==> src/rtl/despread.sv <==
// -----------------------------------------------------------------------------
// despread
//   Receive-side chip despreader. After reset it records SPREAD chips of the
//   same pseudo-random code the spreader uses, taken from its own lfsr
//   instance. It then XORs each received chip with the matching code chip and
//   counts the ones over one symbol. A majority vote over the symbol gives
//   the recovered information bit.
//
// Ports
//   i_clk      clock (single domain)
//   i_reset_n  asynchronous active-low reset
//   o_ready    code table loaded, chips are accepted from now on
//   i_data     received chip
//   i_valid    i_data valid this cycle
//   i_sync     current chip is chip 0 of a new symbol
//   o_data     recovered information bit (held until the next decision)
//   o_valid    one-cycle pulse: o_data / o_corr carry a new decision
//   o_corr     number of despread ones in the symbol just decided
// -----------------------------------------------------------------------------
module despread #(
  parameter int SPREAD       = 24,
  parameter int SIZE_COUNTER = $clog2(SPREAD),
  parameter int SIZE_CORR    = $clog2(SPREAD + 1)
) (
  input  logic                 i_clk,
  input  logic                 i_reset_n,
  output logic                 o_ready,
  input  logic                 i_data,
  input  logic                 i_valid,
  input  logic                 i_sync,
  output logic                 o_data,
  output logic                 o_valid,
  output logic [SIZE_CORR-1:0] o_corr
);

  localparam logic [SIZE_COUNTER-1:0] LAST_IDX = SIZE_COUNTER'(SPREAD - 1);
  localparam logic [SIZE_CORR-1:0]    HALF     = SIZE_CORR'(SPREAD / 2);

  // Code generator: same polynomial and seed as the spreader, so loading it
  // chip by chip reproduces the spreader's chip order exactly.
  logic lfsr_reset;
  logic lfsr_chip;

  assign lfsr_reset = ~i_reset_n;

  logic load_en_q, load_en_d;

  lfsr #(
    .WIDTH (8),
    .TAPS  (8'hB8),
    .SEED  (8'hA5)
  ) u_lfsr (
    .i_clk       (i_clk),
    .i_reset     (lfsr_reset),
    .i_valid     (load_en_q),
    .o_lfsr_data (lfsr_chip)
  );

  logic [SIZE_COUNTER-1:0] load_cnt_q, load_cnt_d;
  logic [SPREAD-1:0]       code_q, code_d;
  logic                    ready_q, ready_d;
  logic [SIZE_COUNTER-1:0] chip_cnt_q, chip_cnt_d;
  logic [SIZE_CORR-1:0]    acc_q, acc_d;
  logic                    valid_q, valid_d;
  logic                    data_q, data_d;
  logic [SIZE_CORR-1:0]    corr_q, corr_d;

  // Per-chip working values.
  logic                    start;
  logic [SIZE_COUNTER-1:0] idx;
  logic                    d_chip;
  logic [SIZE_CORR-1:0]    sum;

  always_comb begin
    // NOTE: every signal gets a default first so no path leaves it unassigned;
    // otherwise synthesis would infer a latch to hold the old value.
    load_en_d  = load_en_q;
    load_cnt_d = load_cnt_q;
    code_d     = code_q;
    ready_d    = ready_q | ~load_en_q;
    chip_cnt_d = chip_cnt_q;
    acc_d      = acc_q;
    valid_d    = 1'b0;
    data_d     = data_q;
    corr_d     = corr_q;
    start      = 1'b0;
    idx        = '0;
    d_chip     = 1'b0;
    sum        = '0;

    if (load_en_q) begin
      code_d[load_cnt_q] = lfsr_chip;
      load_cnt_d         = load_cnt_q + 1'b1;
      if (load_cnt_q == LAST_IDX) begin
        load_en_d = 1'b0;
      end
    end

    if (ready_q && i_valid) begin
      // i_sync restarts the symbol at any index; a partial symbol is dropped.
      start  = (chip_cnt_q == '0) || i_sync;
      idx    = start ? '0 : chip_cnt_q;
      d_chip = i_data ^ code_q[idx];
      sum    = start ? SIZE_CORR'(d_chip) : acc_q + SIZE_CORR'(d_chip);
      acc_d  = sum;
      if (idx == LAST_IDX) begin
        chip_cnt_d = '0;
        valid_d    = 1'b1;
        corr_d     = sum;
        data_d     = (sum > HALF);  // a tie decides 0
      end else begin
        chip_cnt_d = idx + 1'b1;
      end
    end
  end

  // NOTE: sequential state uses non-blocking assignments so every register
  // samples pre-edge values, independent of statement order.
  always_ff @(posedge i_clk or negedge i_reset_n) begin
    if (!i_reset_n) begin
      load_en_q  <= 1'b1;
      load_cnt_q <= '0;
      // NOTE: the code table is small flop storage, reset so that the
      // reset state is fully defined; a RAM-style table would not be.
      code_q     <= '0;
      ready_q    <= 1'b0;
      chip_cnt_q <= '0;
      acc_q      <= '0;
      valid_q    <= 1'b0;
      data_q     <= 1'b0;
      corr_q     <= '0;
    end else begin
      load_en_q  <= load_en_d;
      load_cnt_q <= load_cnt_d;
      code_q     <= code_d;
      ready_q    <= ready_d;
      chip_cnt_q <= chip_cnt_d;
      acc_q      <= acc_d;
      valid_q    <= valid_d;
      data_q     <= data_d;
      corr_q     <= corr_d;
    end
  end

  assign o_ready = ready_q;
  assign o_valid = valid_q;
  assign o_data  = data_q;
  assign o_corr  = corr_q;

endmodule

// -----------------------------------------------------------------------------
// lfsr
//   Fibonacci LFSR shared with the spreader. Held at SEED while i_reset is
//   high; advances one step on each clock with i_valid=1. o_lfsr_data is the
//   MSB of the current state.
//
// Ports
//   i_clk        clock
//   i_reset      asynchronous active-high reset
//   i_valid      advance enable
//   o_lfsr_data  current code chip
// -----------------------------------------------------------------------------
module lfsr #(
  parameter int               WIDTH = 8,
  parameter logic [WIDTH-1:0] TAPS  = 8'hB8,
  parameter logic [WIDTH-1:0] SEED  = 8'hA5
) (
  input  logic i_clk,
  input  logic i_reset,
  input  logic i_valid,
  output logic o_lfsr_data
);

  logic [WIDTH-1:0] state_q, state_d;

  always_comb begin
    state_d = state_q;
    if (i_valid) begin
      state_d = {state_q[WIDTH-2:0], ^(state_q & TAPS)};
    end
  end

  always_ff @(posedge i_clk or posedge i_reset) begin
    if (i_reset) begin
      state_q <= SEED;
    end else begin
      state_q <= state_d;
    end
  end

  assign o_lfsr_data = state_q[WIDTH-1];

endmodule

==> config.mk <==
export PLATFORM = asap7
export DESIGN_NAME = despread
export DESIGN_NICKNAME = d
export VERILOG_FILES = /design/src/rtl/despread.sv
export SDC_FILE = /design/constraint.sdc
export NUM_CORES = 1
export LEC_CHECK = 0
export BUFFER_PORTS_ARGS = -buffer_cell BUFx3_ASAP7_75t_R
export CAP_MARGIN = 20
export CELL_PAD_IN_SITES_DETAIL_PLACEMENT = 1
export CELL_PAD_IN_SITES_GLOBAL_PLACEMENT = 2
export CORE_MARGIN = 2
export CORE_UTILIZATION = 40
export CORNER = BC
export DETAILED_ROUTE_END_ITERATION = 12
export MAX_ROUTING_LAYER = M5
export PLACE_DENSITY_LB_ADDON = 0.3
export SYNTH_ARGS = -nofsm -noshare
export SYNTH_HDL_FRONTEND = slang
export SYNTH_SLANG_ARGS = --single-unit
==> constraint.sdc <==
# times in ps, capacitances in fF
create_clock -name i_clk -period 461 [get_ports i_clk]
set_input_delay 46.1 -clock i_clk [delete_from_list [all_inputs] [get_ports i_clk]]
set_output_delay 46.1 -clock i_clk [all_outputs]
set_load 5 [all_outputs]
==> flow_summary.html <==
<table>
<tr><th>Metric</th><th>Value</th></tr>
<tr><th colspan="2">Outcome</th></tr>
<tr><td>Run status</td><td>complete, no violations</td></tr>
<tr><th colspan="2">Synth</th></tr>
<tr><td>Average cell area after synthesis</td><td>about 0.14 um^2</td></tr>
<tr><td>Cell area after technology mapping</td><td>about 48 um^2</td></tr>
<tr><td>Post-synthesis async set-or-reset flop share</td><td>100%</td></tr>
<tr><td>Area fraction in compound gates after synthesis</td><td>between 20 and 25%</td></tr>
<tr><td>Register bit total from synthesis</td><td>56</td></tr>
<tr><td>Simple-gate share of the synthesized area</td><td>24.9%</td></tr>
<tr><td>Adder and majority cell fraction of the synthesized area</td><td>0%</td></tr>
<tr><td>Instance count of the mapped netlist</td><td>337</td></tr>
<tr><td>Most common flop cell mapped by yosys</td><td>DFFASRHQNx1</td></tr>
<tr><td>Area share of the leading cell type in the synthesized netlist</td><td>44.3%</td></tr>
<tr><td>Sequential area share after synthesis</td><td>between 40% and 50%</td></tr>
<tr><td>Library cell occupying the most area in the post-synthesis netlist</td><td>DFFASRHQNx1</td></tr>
<tr><td>Number of distinct library cells after synthesis</td><td>37</td></tr>
<tr><td>Yosys warns</td><td>1</td></tr>
<tr><td>Area share of xor/xnor cells in the synthesized design</td><td>4.07%</td></tr>
<tr><td>Cells taking the most area after synthesis</td><td>DFFASRHQNx1 44%, OA21x2 7.7%, NOR2x1 6.7%</td></tr>
<tr><td>Combinational family with the most area after synthesis</td><td>simple AND/OR/NAND/NOR gates</td></tr>
<tr><th colspan="2">Critical path</th></tr>
<tr><td>Highest net fanout along the worst path</td><td>20</td></tr>
<tr><td>Worst setup path category</td><td>flip-flop to flip-flop</td></tr>
<tr><td>Critical path arrival</td><td>345 ps</td></tr>
<tr><td>Critical path startpoint category</td><td>flip-flop</td></tr>
<tr><td>CP Data Required Time</td><td>around 490 ps</td></tr>
<tr><td>Worst setup EP type</td><td>flip-flop</td></tr>
<tr><td>Cell chain of the critical path</td><td>NOR2x1 -&gt; AO33x2 -&gt; AO222x2 -&gt; NOR2x2 -&gt; AOI221x1 -&gt; OR4x1 -&gt; OAI21x1 -&gt; AO32x1</td></tr>
<tr><td>Cell at the slowest stage of the critical path</td><td>DFFASRHQNx1</td></tr>
<tr><td>CP peak stage delay</td><td>88 ps</td></tr>
<tr><th colspan="2">Timing</th></tr>
<tr><td>Slew Viols, Final</td><td>0</td></tr>
<tr><td>Setup Total Neg Slack</td><td>0 ps</td></tr>
<tr><td>Post-layout worst setup margin</td><td>approximately 150 ps</td></tr>
<tr><td>Worst-case clock skew</td><td>3.88 ps</td></tr>
<tr><td>RSZ-0062 raised after global routing</td><td>false</td></tr>
<tr><td>Final hold viol count</td><td>0</td></tr>
<tr><td>Actual transition at the worst max-transition pin</td><td>approximately 150 ps</td></tr>
<tr><td>Highest attainable clock frequency</td><td>3.20 GHz</td></tr>
<tr><td>Final worst-path cycle share</td><td>67.9%</td></tr>
<tr><td>Number of endpoints failing setup at the final stage</td><td>0</td></tr>
<tr><td>Worst max-slew margin expressed relative to the limit</td><td>53.8%</td></tr>
<tr><td>Final period demand of the worst path</td><td>between 300 and 400 ps</td></tr>
<tr><td>Final worst hold slack</td><td>13.4 ps</td></tr>
<tr><th colspan="2">Final layout</th></tr>
<tr><td>Final-stage net count</td><td>between 300 and 400</td></tr>
<tr><td>Share of cells above drive strength 1</td><td>28.4%</td></tr>
<tr><td>Final Util</td><td>46.4%</td></tr>
<tr><td>Area added between synthesis and finish</td><td>10.7%</td></tr>
<tr><td>Filler instances</td><td>between 700 and 800</td></tr>
<tr><td>Final standard cell area without fillers</td><td>approximately 53 um^2</td></tr>
<tr><td>Cell Count, Final, Fillers Out</td><td>472</td></tr>
<tr><td>Antenna diode count</td><td>0</td></tr>
<tr><th colspan="2">Clock network</th></tr>
<tr><td>Post_cts resized</td><td>0</td></tr>
<tr><td>Setup repair bufs after CTS</td><td>0</td></tr>
<tr><td>Clock buffer depth</td><td>2</td></tr>
<tr><td>H-tree levels</td><td>2</td></tr>
<tr><td>CTS tree</td><td>done</td></tr>
<tr><td>Number of hold buffers added after CTS</td><td>0</td></tr>
<tr><td>Number of CTS-inserted buffers</td><td>5</td></tr>
<tr><td>Clock network latency to the later pin of the worst-skew pair</td><td>approximately 45 ps</td></tr>
<tr><td>Count of clock tree sinks</td><td>56</td></tr>
<tr><td>Root buffer selected by CTS</td><td>BUFx4</td></tr>
<tr><td>Reg clk slew, reported paths</td><td>between 20 and 25 ps</td></tr>
<tr><th colspan="2">Placement</th></tr>
<tr><td>Post-place setup slack</td><td>roughly 150 ps</td></tr>
<tr><td>Area of placed instances</td><td>between 50 and 60 um^2</td></tr>
<tr><td>Final weighted congestion in routability-driven placement</td><td>a little under 0.6</td></tr>
<tr><td>DP Cell Count</td><td>464</td></tr>
<tr><td>Sum of net half-perimeters after detailed placement</td><td>668 um</td></tr>
<tr><td>PortBufs</td><td>12</td></tr>
<tr><th colspan="2">Flow run</th></tr>
<tr><td>Max-cap violations</td><td>0</td></tr>
<tr><th colspan="2">Detailed routing</th></tr>
<tr><td>Wire length on M4</td><td>29 um</td></tr>
<tr><td>M3 WL</td><td>about 450 um</td></tr>
<tr><td>Via count of the routed design</td><td>3,084</td></tr>
<tr><td>Number of DRC violations after detailed-routing iteration 0</td><td>107</td></tr>
<tr><td>DR pass1 iterations</td><td>3</td></tr>
<tr><td>Count of unresolved DRC violations after routing</td><td>0</td></tr>
<tr><td>Routed M2 length</td><td>approximately 400 um</td></tr>
<tr><td>Post-DRT Antenna Nets</td><td>0</td></tr>
<tr><td>Mean routed wirelength per cell</td><td>approximately 1.9 um</td></tr>
<tr><td>Average vias per placed instance</td><td>6.53</td></tr>
<tr><td>Final wirelength</td><td>slightly below 900 um</td></tr>
<tr><th colspan="2">Pwr</th></tr>
<tr><td>Leak pwr</td><td>26.6 nW</td></tr>
<tr><td>Peak supply drop</td><td>0.00234 V</td></tr>
<tr><td>Power Total</td><td>approximately 280 uW</td></tr>
<tr><td>Power density over the cells</td><td>5220 nW/um^2</td></tr>
<tr><th colspan="2">Floorplanning</th></tr>
<tr><td>Placeable Area</td><td>114 um^2</td></tr>
<tr><td>Die Y-Extent</td><td>14.9 um</td></tr>
<tr><td>Die Outline Area</td><td>223 um^2</td></tr>
<tr><td>Starting Density</td><td>between 40% and 50%</td></tr>
<tr><td>Total number of placement rows</td><td>39</td></tr>
<tr><td>Horizontal extent of the die</td><td>14.9 um</td></tr>
<tr><td>Number of top-level pins</td><td>13</td></tr>
<tr><th colspan="2">Global route</th></tr>
<tr><td>Total gr overflow</td><td>0</td></tr>
<tr><td>Largest net degree at the start of global routing</td><td>57</td></tr>
<tr><td>First-pass GRT wire length</td><td>1.46 mm</td></tr>
<tr><td>M3 Usage GRT</td><td>9.87%</td></tr>
<tr><td>Total global routing track utilization</td><td>6.36%</td></tr>
<tr><td>Busiest grt layer</td><td>M2</td></tr>
<tr><td>Via count of the first global-routing pass</td><td>between 2,000 and 3,000</td></tr>
<tr><td>M4 Resource Use GR</td><td>under 10%</td></tr>
<tr><td>Global-route M2 utilization</td><td>around 11%</td></tr>
<tr><th colspan="2">Worst hold path</th></tr>
<tr><td>Class of the tightest hold or removal check</td><td>input pin to asynchronous set/reset pin</td></tr>
</table>
power by group:
group	switching [mW]	leakage (nW)	total, mW	internal (mW)
Combinational	0.0287	20.2	0.0537	0.0251
Sequential	0.00950	5.75	0.121	0.112
Clock	0.0576	0.701	0.102	0.0448
Total	0.0958	26.6	0.277	0.181
area by class of cell:
cell class	count	area, um^2	area share [%]
Multi-Input combinational cell	229	23.7	44.7
Sequential cell	56	21.2	40.0
Tie cell	56	2.45	4.62
Tap cell	78	2.27	4.29
Inverter	33	1.44	2.72
Timing Repair Buffer	12	1.05	1.98
Clock buffer	7	0.816	1.54
Clock inverter	1	0.0729	0.137
worst max-delay path, delay by kind of cell, from the launching register on:
family | cells | cell delay (ps)
and+or+nand+nor | 3 | 82
DFF | 1 | 88
AOI/OAI and AO/OA | 5 | 125
layout by cell type, fill, tap and decap left out, types with 2 or more instances in the layout:
cell type / count
OA31x2: 4
AOI211x1: 2
OAI21x1: 5
NAND2x1: 12
AND4x1: 4
NOR2x1: 37
XNOR2x2: 7
BUFx4: 5
AOI21x1: 4
OR3x1: 15
AND3x1: 33
TIEHIx1: 56
AO22x2: 3
BUFx3: 12
AO21x1: 14
XNOR2x1: 2
INVx1: 33
AND2x2: 20
OR2x2: 7
AO31x2: 2
OA211x2: 4
OA21x2: 36
AO32x1: 4
XOR2x2: 3
DFFASRHQNx1: 56
state kept, by name, indices dropped and copies added (netlist names), 5 cells and up:
| register | cells |
|---|---|
| u_lfsr.state_q | 8 |
| load_cnt_q | 5 |
| o_corr | 5 |
| code_q | 24 |
| chip_cnt_q | 5 |
| acc_q | 5 |
routing by layer:
| metal | vias up | share of wire (%) |
|---|---|---|
| M4 | 12 | 3.3 |
| M6 | 0 | 0 |
| M7 | - | 0 |
| M3 | 63 | 51 |
| M1 | 1192 | - |
| M5 | 0 | 2.0 |
| M2 | 1817 | 44 |
logic make-up (layout without fill, tap and decap cells):
kind of cell / Yosys count / after routing
AOI/OAI and AO/OA: 83 / 83
and+or+nand+nor: 134 / 134
DFF: 56 / 56
xor gates and xnor gates: 12 / 12
buffers and inverters: 51 / 53
other: 1 / 56
path summary, 6_finish.rpt:
path	cells after the start	from	end	slack, ps
setup reg to reg	8	chip_cnt_q[0]	acc_q[3]	148
hold / removal	1	i_reset_n	o_valid	13
max in group asynchronous	1	i_reset_n	u_lfsr.state_q[5]	386
hold reg to reg	1	o_ready	o_ready	36
setup / recovery	8	chip_cnt_q[0]	acc_q[3]	148
min in group i_clk	3	i_valid	acc_q[0]	25
synthesized netlist by cell type (2+ instances only):
master and n:
OA211x2 4, XNOR2x2 7, AND3x1 33, AOI211x1 2, XNOR2x1 2, NOR2x1 37, XOR2x2 3, DFFASRHQNx1 56
OR3x1 15, OAI21x1 5, AO31x2 2, NAND2x1 12, OR2x2 7, BUFx6f 2, AO21x1 14, INVx1 33
BUFx2 15, AND2x2 20, AOI21x1 4, OA31x2 4, AND4x1 4, AO32x1 4, OA21x2 36, AO22x2 3
Note: power is estimated with default switching activity, not from simulation.
